This run uses the ASAP7 PDK with modified .lib files. The gates' delay, capacitance and power values were changed, so the results differ from those of the original ASAP7. The other PDK files (.lef, .gds, wire RC) are unchanged.

`config.mk`:
```
export PLATFORM = asap7
export DESIGN_NAME = instruction_fetch_unit
export DESIGN_NICKNAME = d
export VERILOG_FILES = /design/src/rtl/mips_pkg.sv /design/src/rtl/next_pc_select.sv /design/src/rtl/instruction_fetch_unit.sv
export SDC_FILE = /design/constraint.sdc
export NUM_CORES = 1
export LEC_CHECK = 0
export ABC_AREA = 1
export ABC_CLOCK_PERIOD_IN_PS = 930
export BUFFER_PORTS_ARGS = -buffer_cell BUFx4_ASAP7_75t_R
export CORE_ASPECT_RATIO = 1.2
export CORE_MARGIN = 2
export CORE_UTILIZATION = 50
export CORNER = WC
export DETAILED_ROUTE_END_ITERATION = 6
export PLACE_DENSITY = 0.82
export SYNTH_ARGS = -nofsm -noshare
export SYNTH_HDL_FRONTEND = slang
export SYNTH_SLANG_ARGS = --single-unit
export WC_NLDM_LIB_FILES = /design/modified/asap7sc7p5t_AO_RVT_SS_nldm_211120.lib /design/modified/asap7sc7p5t_INVBUF_RVT_SS_nldm_220122.lib /design/modified/asap7sc7p5t_OA_RVT_SS_nldm_211120.lib /design/modified/asap7sc7p5t_SIMPLE_RVT_SS_nldm_211120.lib /design/modified/asap7sc7p5t_SEQ_RVT_SS_nldm_220123.lib
```
`constraint.sdc`:
```
# times in ps, capacitances in fF
create_clock -name clk -period 930 [get_ports clk]
set_clock_uncertainty 15 [all_clocks]
set_input_delay 0 -clock clk [delete_from_list [all_inputs] [get_ports clk]]
set_output_delay 0 -clock clk [all_outputs]
set_load 1 [all_outputs]
```
`src/rtl/mips_pkg.sv`:
```
// ---------------------------------------------------------------------------
// mips_pkg
// Shared constants for the MIPS-style front end:
//   - RESET_PC_DEFAULT : PC value loaded on reset unless overridden
//   - OP_* / FUNCT_JR  : opcode field (Instruction[31:26]) and jr funct values
//   - fetch_state_t    : fetch FSM state encoding
// ---------------------------------------------------------------------------
package mips_pkg;

    localparam logic [31:0] RESET_PC_DEFAULT = 32'h0000_0000;

    // Primary opcode field values (Instruction[31:26]).
    localparam logic [5:0] OP_RTYPE = 6'h00;
    localparam logic [5:0] OP_J     = 6'h02;
    localparam logic [5:0] OP_JAL   = 6'h03;
    localparam logic [5:0] OP_BEQ   = 6'h04;
    localparam logic [5:0] OP_ADDI  = 6'h08;
    localparam logic [5:0] OP_ANDI  = 6'h0C;
    localparam logic [5:0] OP_LW    = 6'h23;
    localparam logic [5:0] OP_SW    = 6'h2B;

    // funct field (Instruction[5:0]) of an R-type jr.
    localparam logic [5:0] FUNCT_JR = 6'h08;

    typedef enum logic [1:0] {
        ST_IDLE  = 2'd0,
        ST_FETCH = 2'd1,
        ST_VALID = 2'd2
    } fetch_state_t;

endpackage

```
`src/rtl/next_pc_select.sv`:
```
// ---------------------------------------------------------------------------
// next_pc_select
// Purely combinational next-PC selection for the fetch unit.
// Ports:
//   pc_plus4        in  32  address after the current instruction
//   jump_register   in   1  jr: target comes from a register
//   jump            in   1  j/jal: 26-bit pseudo-direct target
//   branch, zero    in   1  beq taken when both are high
//   branch_offset   in  32  sign-extended word offset
//   jump_target     in  26  Instruction[25:0]
//   register_target in  32  rs value for jr
//   next_pc         out 32  selected next PC (always word aligned)
//   addr_misaligned out  1  jr target has non-zero low bits
// ---------------------------------------------------------------------------
module next_pc_select (
    input  logic [31:0] pc_plus4,
    input  logic        jump_register,
    input  logic        jump,
    input  logic        branch,
    input  logic        zero,
    input  logic [31:0] branch_offset,
    input  logic [25:0] jump_target,
    input  logic [31:0] register_target,
    output logic [31:0] next_pc,
    output logic        addr_misaligned
);

    // Priority: jr > j/jal > taken branch > sequential. All additions wrap
    // naturally at 32 bits.
    always_comb begin
        next_pc = pc_plus4;
        if (jump_register) begin
            // Low bits are forced to zero; the misalignment is reported
            // separately rather than trapping.
            next_pc = {register_target[31:2], 2'b00};
        end else if (jump) begin
            next_pc = {pc_plus4[31:28], jump_target, 2'b00};
        end else if (branch && zero) begin
            next_pc = pc_plus4 + (branch_offset << 2);
        end
    end

    assign addr_misaligned = jump_register && (register_target[1:0] != 2'b00);

endmodule

```
`src/rtl/instruction_fetch_unit.sv`:
```
// ---------------------------------------------------------------------------
// instruction_fetch_unit
// Three-state fetch engine (IDLE -> FETCH -> VALID -> FETCH ...). Holds the
// PC and the fetched instruction, requests words from instruction memory,
// and advances the PC when downstream retires the instruction.
// Ports:
//   clk, reset        in        clock, synchronous active-high reset
//   ImemReq/ImemAddr  out 1/32  fetch request and address (== PC)
//   ImemReady/Data    in  1/32  memory response strobe and word
//   Instruction       out 32    registered fetched word
//   InstrValid        out 1     Instruction is fetched and not yet retired
//   PC, PCPlus4       out 32    current PC and PC+4 (jal link value)
//   Jump, Branch, JumpRegister, Zero, BranchOffset, JumpTarget,
//   RegisterTarget    in        decode/ALU controls, sampled at retire only
//   Stall             in  1     downstream not ready to retire
//   AddrError         out 1     misaligned jr target taken this cycle
// ---------------------------------------------------------------------------
module instruction_fetch_unit
    import mips_pkg::*;
#(
    parameter logic [31:0] RESET_PC = RESET_PC_DEFAULT
) (
    input  logic        clk,
    input  logic        reset,
    output logic        ImemReq,
    output logic [31:0] ImemAddr,
    input  logic        ImemReady,
    input  logic [31:0] ImemData,
    output logic [31:0] Instruction,
    output logic        InstrValid,
    output logic [31:0] PC,
    output logic [31:0] PCPlus4,
    input  logic        Jump,
    input  logic        Branch,
    input  logic        JumpRegister,
    input  logic        Zero,
    input  logic [31:0] BranchOffset,
    input  logic [25:0] JumpTarget,
    input  logic [31:0] RegisterTarget,
    input  logic        Stall,
    output logic        AddrError
);

    fetch_state_t state_reg;
    logic [31:0]  pc_reg;
    logic [31:0]  instr_reg;
    logic         imem_req_reg;
    logic         instr_valid_reg;

    logic [31:0]  pc_plus4;
    logic [31:0]  next_pc;
    logic         addr_misaligned;
    logic         retire;

    assign pc_plus4 = pc_reg + 32'd4;

    // Controls are only meaningful while an instruction is held and being
    // retired; outside that window they may be don't-care from the decoder.
    assign retire = (state_reg == ST_VALID) && !Stall;

    next_pc_select u_next_pc_select (
        .pc_plus4        (pc_plus4),
        .jump_register   (JumpRegister),
        .jump            (Jump),
        .branch          (Branch),
        .zero            (Zero),
        .branch_offset   (BranchOffset),
        .jump_target     (JumpTarget),
        .register_target (RegisterTarget),
        .next_pc         (next_pc),
        .addr_misaligned (addr_misaligned)
    );

    // ImemReq / InstrValid are registered alongside the state so they are
    // glitch-free decodes of FETCH / VALID respectively.
    always_ff @(posedge clk) begin
        if (reset) begin
            state_reg       <= ST_IDLE;
            pc_reg          <= RESET_PC;
            instr_reg       <= 32'h0;
            imem_req_reg    <= 1'b0;
            instr_valid_reg <= 1'b0;
        end else begin
            case (state_reg)
                ST_IDLE: begin
                    state_reg    <= ST_FETCH;
                    imem_req_reg <= 1'b1;
                end
                ST_FETCH: begin
                    if (ImemReady) begin
                        instr_reg       <= ImemData;
                        state_reg       <= ST_VALID;
                        imem_req_reg    <= 1'b0;
                        instr_valid_reg <= 1'b1;
                    end
                end
                ST_VALID: begin
                    if (!Stall) begin
                        pc_reg          <= next_pc;
                        state_reg       <= ST_FETCH;
                        imem_req_reg    <= 1'b1;
                        instr_valid_reg <= 1'b0;
                    end
                end
                default: begin
                    state_reg       <= ST_IDLE;
                    imem_req_reg    <= 1'b0;
                    instr_valid_reg <= 1'b0;
                end
            endcase
        end
    end

    assign ImemReq     = imem_req_reg;
    assign ImemAddr    = pc_reg;
    assign Instruction = instr_reg;
    assign InstrValid  = instr_valid_reg;
    assign PC          = pc_reg;
    assign PCPlus4     = pc_plus4;

    // Asserted during the retire cycle itself; reset suppresses it because
    // reset wins over a simultaneous retire.
    assign AddrError   = !reset && retire && addr_misaligned;

endmodule

```
`asap7_excerpts/config.mk`:
```
# From asap7/config.mk (excerpt)
# The design's config.mk overrides what is set with ?=.
export DONT_USE_CELLS          = *x1p*_ASAP7* *xp*_ASAP7*
export DONT_USE_CELLS          += SDF* ICG*
export IO_PLACER_H             ?= M4
export IO_PLACER_V             ?= M5
export MIN_ROUTING_LAYER       ?= M2
export MIN_CLK_ROUTING_LAYER   ?= M4
export MAX_ROUTING_LAYER       ?= M7
```
`asap7_excerpts/tech.lef`:
```
# From asap7/lef/asap7_tech_1x_201209.lef (excerpt)
LAYER M2
  TYPE ROUTING ;
  DIRECTION HORIZONTAL ;
  WIDTH 0.018 ;
  PITCH 0.045 0.036 ;
END M2
LAYER M3
  TYPE ROUTING ;
  DIRECTION VERTICAL ;
  PITCH 0.036 ;
  WIDTH 0.018 ;
END M3
LAYER M4
  TYPE ROUTING ;
  DIRECTION HORIZONTAL ;
  PITCH 0.048 ;
  WIDTH 0.024 ;
END M4
LAYER M5
  TYPE ROUTING ;
  DIRECTION VERTICAL ;
  PITCH 0.048 ;
  WIDTH 0.024 ;
END M5
LAYER M6
  TYPE ROUTING ;
  DIRECTION HORIZONTAL ;
  PITCH 0.064 ;
  WIDTH 0.032 ;
END M6
LAYER M7
  TYPE ROUTING ;
  DIRECTION VERTICAL ;
  PITCH 0.064 ;
  WIDTH 0.032 ;
  TYPE ROUTING ;
  DIRECTION VERTICAL ;
END M7
# From asap7/lef/asap7sc7p5t_28_R_1x_220121a.lef (excerpt)
SITE asap7sc7p5t
  CLASS CORE ;
  SIZE 0.054 BY 0.270 ;
END asap7sc7p5t
```
`asap7_excerpts/setRC.tcl`:
```
# From asap7/setRC.tcl (excerpt)
# Resistance in kohm and capacitance in fF, per um of wire. Final timing uses extracted values instead.
set_layer_rc -layer M2 -resistance 4.62311E-02 -capacitance 1.84542E-01
set_layer_rc -layer M3 -resistance 3.63251E-02 -capacitance 1.53955E-01
set_layer_rc -layer M4 -resistance 2.03083E-02 -capacitance 1.89434E-01
set_layer_rc -layer M5 -resistance 1.93005E-02 -capacitance 1.71593E-01
set_layer_rc -layer M6 -resistance 1.18619E-02 -capacitance 1.76146E-01
set_layer_rc -layer M7 -resistance 1.25311E-02 -capacitance 1.47030E-01
set_wire_rc -signal -resistance 3.23151E-02 -capacitance 1.73323E-01
set_wire_rc -clock -resistance 5.13971E-02 -capacitance 1.44549E-01
```
`asap7_excerpts/modified/cells.lib`:
```
/* modified .lib (not the original values) */
/* An excerpt, not the whole library; the values are the modified ones that the flow read. It holds,
   for a selection of cell families, the type with the most total area after synthesis. Some cells
   of the worst setup path after synthesis are included. Some of that path's arcs have their delay
   table, with only the index points near the path's slews and loads. The other tables are samples,
   cut to their first index points. Units and nominal conditions, the same in each file, are given
   once. Everything else is left out. */
/* /design/modified/asap7sc7p5t_AO_RVT_SS_nldm_211120.lib (modified) */
library (asap7sc7p5t_AO_RVT_SS_nldm_211120) {
  delay_model : table_lookup;
  capacitive_load_unit (1,ff);
  leakage_power_unit : "1pW";
  time_unit : "1ps";
  voltage_unit : "1V";
  nom_voltage : 0.63;
  lu_table_template (delay_template_7x7_x1) {
    variable_1 : input_net_transition;
    variable_2 : total_output_net_capacitance;
  }
  power_lut_template (power_template_7x7_x1) {
    variable_1 : input_transition_time;
    variable_2 : total_output_net_capacitance;
  }
  cell (AOI21x1_ASAP7_75t_R) {
    area : 0.11664;
    leakage_power () {
      value : 1266.14;
    }
    pin (Y) {
      direction : output;
      function : "(!A1 * !B) + (!A2 * !B)";
      max_capacitance : 23.04;
      timing () {
        related_pin : "A2";
        timing_sense : negative_unate;
        timing_type : combinational;
        cell_fall (delay_template_7x7_x1) {
          index_1 ("10, 20");
          index_2 ("0.36, 0.72, 1.44, 2.88, 5.76");
          values ( \
            "7.25473, 8.38578, 10.6047, 14.9925, 23.6758", \
            "8.87216, 10.1479, 12.4426, 16.844, 25.5524" \
          );
        }
      }
      internal_power () {
        related_pin : "B";
        when : "(!A1 * !A2)";
        rise_power (power_template_7x7_x1) {
          index_1 ("5, 10");
          index_2 ("0.36, 0.72, 1.44");
          values ( \
            "0.126411, 0.127959, 0.129464", \
            "0.124232, 0.125053, 0.127184" \
          );
        }
      }
    }
    pin (A1) {
      direction : input;
      capacitance : 0.977977;
    }
    pin (A2) {
      direction : input;
      capacitance : 0.841084;
    }
    pin (B) {
      direction : input;
      capacitance : 1.01303;
    }
  }
}
/* /design/modified/asap7sc7p5t_INVBUF_RVT_SS_nldm_220122.lib (modified) */
library (asap7sc7p5t_INVBUF_RVT_SS_nldm_211120) {
  lu_table_template (delay_template_7x7_x1) {
    variable_1 : input_net_transition;
    variable_2 : total_output_net_capacitance;
  }
  cell (BUFx12f_ASAP7_75t_R) {
    area : 0.26244;
    pin (Y) {
      direction : output;
      function : "A";
      max_capacitance : 368.64;
      timing () {
        related_pin : "A";
        timing_sense : positive_unate;
        timing_type : combinational;
        cell_rise (delay_template_7x7_x1) {
          index_1 ("10, 20");
          index_2 ("5.76, 11.52");
          values ( \
            "25.103, 29.4356", \
            "29.1042, 33.4087" \
          );
        }
      }
    }
    pin (A) {
      direction : input;
      capacitance : 2.00173;
    }
  }
  cell (BUFx2_ASAP7_75t_R) {
    area : 0.0729;
    leakage_power () {
      value : 1188.12;
    }
    pin (Y) {
      direction : output;
      function : "A";
      max_capacitance : 92.16;
    }
    pin (A) {
      direction : input;
      capacitance : 0.46598;
    }
  }
  cell (INVx1_ASAP7_75t_R) {
    area : 0.04374;
    leakage_power () {
      value : 318.221;
    }
    pin (Y) {
      direction : output;
      function : "!A";
      max_capacitance : 46.08;
      timing () {
        related_pin : "A";
        timing_sense : negative_unate;
        timing_type : combinational;
        cell_fall (delay_template_7x7_x1) {
          index_1 ("20, 40");
          index_2 ("0.72, 1.44");
          values ( \
            "8.52563, 11.0484", \
            "11.4963, 15.0614" \
          );
        }
      }
    }
    pin (A) {
      direction : input;
      capacitance : 0.561403;
    }
  }
}
/* /design/modified/asap7sc7p5t_OA_RVT_SS_nldm_211120.lib (modified) */
library (asap7sc7p5t_OA_RVT_SS_nldm_211120) {
  lu_table_template (delay_template_7x7_x1) {
    variable_1 : input_net_transition;
    variable_2 : total_output_net_capacitance;
  }
  cell (OA21x2_ASAP7_75t_R) {
    area : 0.10206;
    leakage_power () {
      value : 1172.97;
    }
    pin (Y) {
      direction : output;
      function : "(A1 * B) + (A2 * B)";
      max_capacitance : 92.16;
    }
    pin (A1) {
      direction : input;
      capacitance : 0.605346;
    }
    pin (A2) {
      direction : input;
      capacitance : 0.64065;
    }
    pin (B) {
      direction : input;
      capacitance : 0.627297;
    }
  }
  cell (OAI21x1_ASAP7_75t_R) {
    area : 0.11664;
    pin (Y) {
      direction : output;
      function : "(!A1 * !A2) + (!B)";
      max_capacitance : 46.08;
      timing () {
        related_pin : "A2";
        timing_sense : negative_unate;
        timing_type : combinational;
        cell_rise (delay_template_7x7_x1) {
          index_1 ("10, 20, 40");
          index_2 ("0.72, 1.44");
          values ( \
            "12.9349, 16.5865", \
            "14.9413, 18.6109", \
            "18.1826, 22.3326" \
          );
        }
      }
    }
    pin (A1) {
      direction : input;
      capacitance : 1.21332;
    }
    pin (A2) {
      direction : input;
      capacitance : 1.03175;
    }
    pin (B) {
      direction : input;
      capacitance : 1.37772;
    }
  }
}
/* /design/modified/asap7sc7p5t_SIMPLE_RVT_SS_nldm_211120.lib (modified) */
library (asap7sc7p5t_SIMPLE_RVT_SS_nldm_211120) {
  lu_table_template (delay_template_7x7_x1) {
    variable_1 : input_net_transition;
    variable_2 : total_output_net_capacitance;
  }
  power_lut_template (power_template_7x7_x1) {
    variable_1 : input_transition_time;
    variable_2 : total_output_net_capacitance;
  }
  cell (AND2x2_ASAP7_75t_R) {
    area : 0.08748;
    leakage_power () {
      value : 1693.85;
    }
    pin (Y) {
      direction : output;
      function : "(A * B)";
      max_capacitance : 92.16;
      timing () {
        related_pin : "A";
        timing_sense : positive_unate;
        timing_type : combinational;
        cell_fall (delay_template_7x7_x1) {
          index_1 ("10, 20");
          index_2 ("1.44, 2.88, 5.76");
          values ( \
            "21.9525, 25.2708, 30.8832", \
            "24.4324, 27.7586, 33.3719" \
          );
        }
      }
    }
    pin (A) {
      direction : input;
      capacitance : 0.599645;
    }
    pin (B) {
      direction : input;
      capacitance : 0.65712;
    }
  }
  cell (MAJx2_ASAP7_75t_R) {
    area : 0.13122;
    leakage_power () {
      value : 1937.27;
    }
    pin (Y) {
      direction : output;
      function : "(A * B) + (A * C) + (B * C)";
      max_capacitance : 92.16;
      timing () {
        related_pin : "A";
        timing_sense : positive_unate;
        timing_type : combinational;
        cell_rise (delay_template_7x7_x1) {
          index_1 ("5, 10");
          index_2 ("1.44, 2.88, 5.76");
          values ( \
            "21.5628, 25.5677, 32.5029", \
            "22.6001, 26.5938, 33.5375" \
          );
        }
      }
    }
    pin (A) {
      direction : input;
      capacitance : 0.544762;
    }
    pin (B) {
      direction : input;
      capacitance : 1.02531;
    }
    pin (C) {
      direction : input;
      capacitance : 0.864969;
    }
  }
  cell (NAND2x1_ASAP7_75t_R) {
    area : 0.08748;
    leakage_power () {
      value : 560.945;
    }
    pin (Y) {
      direction : output;
      function : "(!A) + (!B)";
      max_capacitance : 46.08;
      timing () {
        related_pin : "A";
        timing_sense : negative_unate;
        timing_type : combinational;
        cell_rise (delay_template_7x7_x1) {
          index_1 ("5, 10, 20");
          index_2 ("0.72, 1.44, 2.88");
          values ( \
            "16.002, 21.076, 31.0102", \
            "17.7597, 22.8772, 32.8527", \
            "21.5415, 26.628, 36.6038" \
          );
        }
      }
    }
    pin (A) {
      direction : input;
      capacitance : 1.07288;
    }
    pin (B) {
      direction : input;
      capacitance : 1.07236;
    }
  }
  cell (NOR2x1_ASAP7_75t_R) {
    area : 0.08748;
    leakage_power () {
      value : 635.689;
    }
    pin (Y) {
      direction : output;
      function : "(!A * !B)";
      max_capacitance : 46.08;
      internal_power () {
        related_pin : "B";
        rise_power (power_template_7x7_x1) {
          index_1 ("5, 10, 20");
          index_2 ("0.72, 1.44, 2.88");
          values ( \
            "0.102066, 0.103551, 0.104367", \
            "0.0993293, 0.101111, 0.102602", \
            "0.0971217, 0.0985712, 0.100797" \
          );
        }
      }
    }
    pin (A) {
      direction : input;
      capacitance : 1.08124;
    }
    pin (B) {
      direction : input;
      capacitance : 1.099;
    }
  }
  cell (NOR2x2_ASAP7_75t_R) {
    area : 0.1458;
    pin (Y) {
      direction : output;
      function : "(!A * !B)";
      max_capacitance : 92.16;
      timing () {
        related_pin : "A";
        timing_sense : negative_unate;
        timing_type : combinational;
        cell_rise (delay_template_7x7_x1) {
          index_1 ("20, 40, 80");
          index_2 ("5.76, 11.52");
          values ( \
            "21.2674, 33.4076", \
            "24.6846, 36.8137", \
            "30.0704, 43.5836" \
          );
        }
      }
    }
    pin (A) {
      direction : input;
      capacitance : 2.08165;
    }
    pin (B) {
      direction : input;
      capacitance : 2.2163;
    }
  }
  cell (OR3x1_ASAP7_75t_R) {
    area : 0.08748;
    leakage_power () {
      value : 805.166;
    }
    pin (Y) {
      direction : output;
      function : "(A) + (B) + (C)";
      max_capacitance : 46.08;
      timing () {
        related_pin : "A";
        timing_sense : positive_unate;
        timing_type : combinational;
        cell_rise (delay_template_7x7_x1) {
          index_1 ("5, 10, 20");
          index_2 ("0.72, 1.44, 2.88");
          values ( \
            "16.7482, 20.9911, 29.1214", \
            "18.2665, 22.5303, 30.6989", \
            "21.2945, 25.5356, 33.6114" \
          );
        }
      }
    }
    pin (A) {
      direction : input;
      capacitance : 0.576638;
    }
    pin (B) {
      direction : input;
      capacitance : 0.536448;
    }
    pin (C) {
      direction : input;
      capacitance : 0.536995;
    }
  }
  cell (TIELOx1_ASAP7_75t_R) {
    area : 0.04374;
    leakage_power () {
      value : 1.00104;
    }
    pin (L) {
      direction : output;
      function : "0";
    }
  }
  cell (XOR2x2_ASAP7_75t_R) {
    area : 0.16038;
    leakage_power () {
      value : 1415.36;
    }
    pin (Y) {
      direction : output;
      function : "(A * !B) + (!A * B)";
      max_capacitance : 92.16;
      timing () {
        related_pin : "A";
        timing_sense : positive_unate;
        timing_type : combinational;
        when : "!B";
        cell_rise (delay_template_7x7_x1) {
          index_1 ("5, 10, 20");
          index_2 ("1.44, 2.88");
          values ( \
            "26.2412, 31.0915", \
            "27.3983, 32.2382", \
            "29.3916, 34.2313" \
          );
        }
      }
    }
    pin (A) {
      direction : input;
      capacitance : 0.940453;
    }
    pin (B) {
      direction : input;
      capacitance : 1.00028;
    }
  }
}
/* /design/modified/asap7sc7p5t_SEQ_RVT_SS_nldm_220123.lib (modified) */
library (asap7sc7p5t_SEQ_RVT_SS_nldm_220123) {
  lu_table_template (delay_template_7x7) {
    variable_1 : input_net_transition;
    variable_2 : total_output_net_capacitance;
  }
  power_lut_template (passive_power_template_7x1) {
    variable_1 : input_transition_time;
  }
  cell (DFFHQNx1_ASAP7_75t_R) {
    area : 0.2916;
    leakage_power () {
      value : 2770.45;
    }
    pin (QN) {
      direction : output;
      function : "IQN";
      max_capacitance : 46.08;
      timing () {
        related_pin : "CLK";
        timing_sense : non_unate;
        timing_type : rising_edge;
        cell_fall (delay_template_7x7) {
          index_1 ("5, 10, 20");
          index_2 ("0.72, 1.44, 2.88");
          values ( \
            "53.0863, 59.4837, 69.5536", \
            "54.4823, 60.8763, 70.9563", \
            "57.2688, 63.6628, 73.7355" \
          );
        }
      }
    }
    pin (CLK) {
      direction : input;
      capacitance : 0.611894;
      internal_power () {
        when : "(!D * !QN)";
        fall_power (passive_power_template_7x1) {
          index_1 ("5, 10");
          values ( \
            "0.261755, 0.260535" \
          );
        }
      }
    }
    pin (D) {
      direction : input;
      capacitance : 0.718875;
    }
    ff (IQN,IQNN) {
      clocked_on : "CLK";
      next_state : "!D";
    }
  }
}
```
Results with the modified .lib:
; ---- Use of the excerpt's cells after synthesis
[synth_cell_usage]
columns = lib_cell, n, total_area_um2
row1 = DFFHQNx1, 65, 18.954
row2 = AOI21x1, 153, 17.846
row3 = NOR2x1, 150, 13.122
row4 = OA21x2, 115, 11.737
row5 = INVx1, 240, 10.498
row6 = AND2x2, 73, 6.386
row7 = OAI21x1, 42, 4.899
row8 = BUFx2, 64, 4.666
row9 = NOR2x2, 18, 2.624
row10 = MAJx2, 13, 1.706
row11 = XOR2x2, 9, 1.443
row12 = NAND2x1, 16, 1.400
row13 = OR3x1, 7, 0.612
row14 = BUFx12f, 1, 0.262
row15 = TIELOx1, 1, 0.044
row16 = other types (26), 151, 19.683
row17 = all cells, 1118, 115.882

; ---- Slew, load and delay along the worst setup path after synthesis
; Ideal clock, no wire load.
[synth_path_start]
path_type = flip-flop to flip-flop
launch_clk_at_ps = 0.0
[synth_path_arcs]
columns = lib_cell, arc, edges, input_slew_ps, output_load_fF, cell_delay_ps, t_out_ps
row1 = DFFHQNx1, CLK -> QN, rise -> fall, 0.0, 2.03, 62.2, 62.2
row2 = BUFx6f, A -> Y, fall -> fall, 35.6, 7.12, 42.8, 105.0
row3 = NOR2x2, A -> Y, fall -> rise, 21.6, 7.36, 24.9, 129.9
row4 = AND2x4, A -> Y, rise -> rise, 44.2, 3.08, 26.2, 156.0
row5 = BUFx12f, A -> Y, rise -> rise, 13.6, 10.25, 29.9, 186.0
row6 = AND2x4, A -> Y, rise -> rise, 21.4, 5.37, 25.6, 211.6
row7 = AND3x2, A -> Y, rise -> rise, 18.8, 2.89, 34.8, 246.3
row8 = INVx1, A -> Y, rise -> fall, 23.1, 0.98, 10.0, 256.3
row9 = AOI21x1, A1 -> Y, fall -> rise, 10.1, 2.10, 17.1, 273.4
row10 = NOR2x1, A -> Y, rise -> fall, 28.1, 3.18, 21.7, 295.1
row11 = AND2x2, B -> Y, fall -> fall, 27.2, 2.75, 28.4, 323.4
row12 = AND2x2, A -> Y, fall -> fall, 15.2, 2.57, 25.9, 349.3
row13 = AOI21x1, A1 -> Y, fall -> rise, 14.6, 2.44, 19.4, 368.7
row14 = INVx1, A -> Y, rise -> fall, 31.4, 1.08, 11.8, 380.5
row15 = NOR2x1, A -> Y, fall -> rise, 12.1, 1.94, 15.9, 396.4
row16 = NOR2x1, B -> Y, rise -> fall, 23.6, 1.03, 12.0, 408.3
row17 = OAI21x1, A2 -> Y, fall -> rise, 12.1, 0.84, 14.0, 422.3
row18 = AOI21x1, A2 -> Y, rise -> fall, 19.8, 0.56, 9.5, 431.9
row19 = INVx1, A -> Y, fall -> rise, 11.5, 0.84, 8.3, 440.2
row20 = AOI21x1, A2 -> Y, rise -> fall, 10.5, 2.21, 13.1, 453.3
row21 = NOR2x2, B -> Y, fall -> rise, 19.8, 0.72, 9.4, 462.7
[synth_capture]
arrival_time_ps = 462.7
required_time_ps = 892.9
slack_ps = 430.3

Results with the modified .lib:
==> results by group <==
Outcome
  • Run status: complete, no violations

Synth
  • Top FF cell, synth: DFFHQNx1_ASAP7_75t_R
  • Biggest area contributors in the synthesized netlist: DFFHQNx1_ASAP7_75t_R 16%, AOI21x1_ASAP7_75t_R 15%, NOR2x1_ASAP7_75t_R 11%, OA21x2_ASAP7_75t_R 10%, INVx1_ASAP7_75t_R 9.1%
  • Largest area contributor in the synthesized netlist: DFFHQNx1_ASAP7_75t_R
  • Async set-reset flop share out of synthesis: 0%
  • Number of unique standard cell types used by synthesis: 41
  • Synthesized netlist cell count: 1,118
  • Area share of fa/ha/maj cells after synthesis: 1.82%
  • Most repeated cell in the gate-level netlist after synthesis: INVx1_ASAP7_75t_R
  • Post-synthesis compound-gate area fraction: 34.4%
  • Post-Synthesis Mean Instance Area: 0.104 um^2
  • Most frequent cells after synthesis: 240 x INVx1_ASAP7_75t_R, 153 x AOI21x1_ASAP7_75t_R, 150 x NOR2x1_ASAP7_75t_R
  • Sequential-to-total area share from yosys stat: 16.4%
  • Mapped Area: 116 um^2
  • Xor-xnor portion of the synthesized cell area: 2.69%
  • Number of register bits inferred by synthesis: 65
  • Yosys warnings: 1
  • Combinational family with the most area after synthesis: compound AO/OA/AOI/OAI gates
  • Fraction of the mapped netlist area in simple logic gates: 29.1%
  • Area share of the leading cell type in the synthesized netlist: 16.4%

Critical path
  • Worst flop-to-flop path endpoint: ImemAddr[26]
  • Max FO, Critical Path: 11
  • Worst r2r path cells: 20
  • Crit. End Element: register
  • Minimum setup slack among reg-to-reg paths: 240 ps
  • Worst path most repeated cell: NOR2x1_ASAP7_75t_R
  • Largest incremental delay on the critical path: 107 ps
  • CP bufs+invs: 5
  • Cell with the largest stage delay on the worst path: DFFHQNx1_ASAP7_75t_R
  • Number of gates on the worst path with buffers counted: 20
  • Startpoint type of the worst setup path: register
  • Arrival time worst endpoint: 763 ps
  • Cell-by-cell trace of the critical path: NOR2x2 > AND2x4 > INVx2 > NOR3x1 > AND3x1 > NOR3x1 > NOR2x1 > NOR2x1 > NAND2x1 > NOR2x1 > INVx1 > NOR2x1 > OAI21x1 > AOI21x1 > OAI21x1 > BUFx2 > AOI21x1 > BUFx2 > NOR2x1 > BUFx2
  • Startpoint of the worst-slack reg-to-reg timing path: ImemAddr[2]
  • Delay-heaviest family, CP: simple AND/OR/NAND/NOR gates
  • CP Data Required Time: 1003 ps
  • Worst Setup Path Type: register to register

Pwr
  • Portion of total power attributed to combinational logic: 44.3%
  • Net switching fraction of the power: 39.2%
  • Part of the power in the clock network: 32.6%
  • Highest ir drop seen on vdd: 0.690 mV
  • Power share of the sequential group: 23.1%
  • Power density over the cells: 1150 nW/um^2
  • Net switching power figure: 0.0000718 W
  • Cell Int Power: 0.000110 W
  • Static Leakage: 1520 nW

Run
  • Count of maximum capacitance violations: 0

Placed design
  • DP HPWL: 2870 um
  • Number of cells after detailed placement: 1,419
  • Worst-case setup slack after placement: 340 ps
  • Routability-driven placement congestion ratio: 0.580
  • IO buf count: 252

STA
  • Max-slew headroom at the worst pin: 20.3%
  • Final min period: 690 ps
  • Max Slew Vio Count: 0
  • Setup Viol. Count Final: 0
  • Post-route setup TNS: 0 ps
  • Slew at the pin closest to its max-slew limit: 255 ps
  • Maximum clock rate: 1450 MHz
  • Worst setup margin: 240 ps
  • Crit share post-route: 74.2%
  • Setup repair after global routing missed its margin: no
  • Final Hold Viols: 0

Drt
  • M2 Wirelength: 1120 um
  • Routed wire per std cell: 2.23 um
  • M3 Wirelength: 1930 um
  • Wire length reported by the detailed router: 3770 um
  • Via count normalized by instance count: 6.65
  • # DRC: 0
  • Remaining number of nets flagged by the antenna check after routing: 0
  • DRT iter0 DRCs: 266
  • Via count: 11,200
  • DR WL M4: 495 um
  • First-pass detailed-route iteration total: 4

Global route
  • Total overflow reported by the global router: 0
  • Largest net degree at the start of global routing: 46
  • First-pass GRT wire length: 5720 um
  • Overall global routing resource usage: 12.0%
  • Number of global-route vias before repair: 10,900

Die
  • Die outline area: 370 um^2
  • Effective utilization at floorplan: 50.9%
  • Chip height: 20.7 um
  • Core Box Area: 228 um^2
  • Horizontal extent of the die: 17.9 um
  • Placement row count: 61
  • I/O pin count: 261

CTS
  • Buffer depth of the longest clock path: 2
  • Insertion delay of the later-clocked pin in the worst-skew pair: 104 ps
  • Clk Tree Root Cell: BUFx4_ASAP7_75t_R
  • Post-cts gate resize count: 0
  • Clock tree from TritonCTS: built
  • Inserted Clock Buffers: 9
  • H-Tree Level Count: 3
  • Clock Sink Count: 65
  • Clock slew at the register clock pins of the worst setup and hold paths: 46 ps

Layout
  • Max FFs per register: 32
  • Number of inserted diodes: 0
  • Post-synthesis to final-layout area growth: 37.3%
  • Ratio of cells with drive above 1 in the final layout: 50.1%
  • Net count reported at finish: 1,696
  • Final std cells w/o fill: 1,691

Min path
  • Tightest Hold Check Type: primary input to register
  • Worst-case hold path end point: ImemAddr[12]
  • Depth of the worst hold-timing path: 6
  • Beginning of the worst hold path: JumpTarget[10]
## power groups by stage
stage / Clock [W] / Sequential [W] / Combinational, W
5_1_grt: 0.0000620 / 0.0000424 / 0.0000843
6_report: 0.0000596 / 0.0000423 / 0.0000811
3_3_place_gp: 0 / 0.0000437 / 0.0000657
4_1_cts: 0.0000595 / 0.0000422 / 0.0000797
2_1_floorplan: 0 / 0.0000433 / 0.0000437
3_5_place_dp: 0 / 0.0000438 / 0.0000662
## logic make-up after synthesis
group | Yosys count
fa+ha+maj | 15
simple gates | 336
xor+xnor | 19
compound gates | 355
other cells | 1
flops | 65
buf+inv | 327
## worst max-delay path by stage
| stage | start | to | slack, ps |
|---|---|---|---|
| after CTS | ImemAddr[2] | ImemAddr[26] | 251 |
| final | ImemAddr[2] | ImemAddr[26] | 240 |
| after global routing | ImemAddr[2] | ImemAddr[26] | 222 |
| after global placement | ImemAddr[2] | ImemAddr[27] | 348 |
| after floorplan | ImemAddr[2] | ImemAddr[31] | 430 |
| after detailed placement | ImemAddr[2] | ImemAddr[27] | 340 |
## routing by layer
metal / global-route usage [%] / up-vias / part of all wire [%]
M1: - / 4381 / -
M2: 22.1 / 5850 / 30
M3: 26.5 / 816 / 51
M4: 5.28 / 200 / 13
M5: 4.39 / 2 / 5.8
M6: 0 / 0 / 0
M7: 0 / - / 0
## area by class of cell
cell class	instances	area, um^2
multi-input combinational	725	78.8
fill	1112	68.5
timing repair buffer	512	44.7
sequential	65	19.0
inverter	245	10.8
tap	122	3.56
clock buffer	12	1.71
clock inverter	4	0.365
tie	6	0.262
## repair_timing
action	in CTS	in global routing
hold buffers	256	0
endpoints found under the hold margin	65	0
setup buffers	0	0
## layout by cell type, fill, tap and decap left out, types with 2 or more instances in the layout
cell type	count
OAI21x1_ASAP7_75t_R	42
DFFHQNx1_ASAP7_75t_R	65
OA21x2_ASAP7_75t_R	115
AND4x1_ASAP7_75t_R	6
INVx5_ASAP7_75t_R	2
NAND2x1_ASAP7_75t_R	16
BUFx12f_ASAP7_75t_R	3
INVx2_ASAP7_75t_R	5
NOR2x1_ASAP7_75t_R	150
AND2x2_ASAP7_75t_R	73
AO22x1_ASAP7_75t_R	2
AND3x4_ASAP7_75t_R	4
INVx1_ASAP7_75t_R	241
NOR3x1_ASAP7_75t_R	32
FAx1_ASAP7_75t_R	2
AO21x1_ASAP7_75t_R	23
MAJx2_ASAP7_75t_R	13
AND3x2_ASAP7_75t_R	3
AO221x1_ASAP7_75t_R	3
BUFx3_ASAP7_75t_R	4
AND3x1_ASAP7_75t_R	21
AOI211x1_ASAP7_75t_R	6
AOI21x1_ASAP7_75t_R	153
OR3x1_ASAP7_75t_R	7
XOR2x2_ASAP7_75t_R	9
TIELOx1_ASAP7_75t_R	6
XNOR2x1_ASAP7_75t_R	2
XOR2x1_ASAP7_75t_R	3
XNOR2x2_ASAP7_75t_R	5
NOR2x2_ASAP7_75t_R	18
AOI221x1_ASAP7_75t_R	2
AND2x4_ASAP7_75t_R	4
BUFx4_ASAP7_75t_R	261
BUFx2_ASAP7_75t_R	256
OA211x2_ASAP7_75t_R	7
## worst reg2reg max path, delay by kind of cell, from the launching register on
family	cells	stage delay, ps
AND/OR/NAND/NOR	11	372
buffers and inverters	5	122
flip-flops	1	107
AO/OA/AOI/OAI	4	58
## through the flow
stage          hold slack (ps)  power [W]  instance area, um^2  utilization [%]
4_1_cts                   4.36   0.000181                  159             69.9
3_3_place_gp              39.2   0.000109                  138             60.8
5_1_grt                   3.83   0.000189                  159             69.9
3_5_place_dp              39.5   0.000110                  138             60.8
2_1_floorplan           -0.885  0.0000870                  116                -
6_report                  8.30   0.000183                  159             69.9
(Power assumes the default switching activity.)
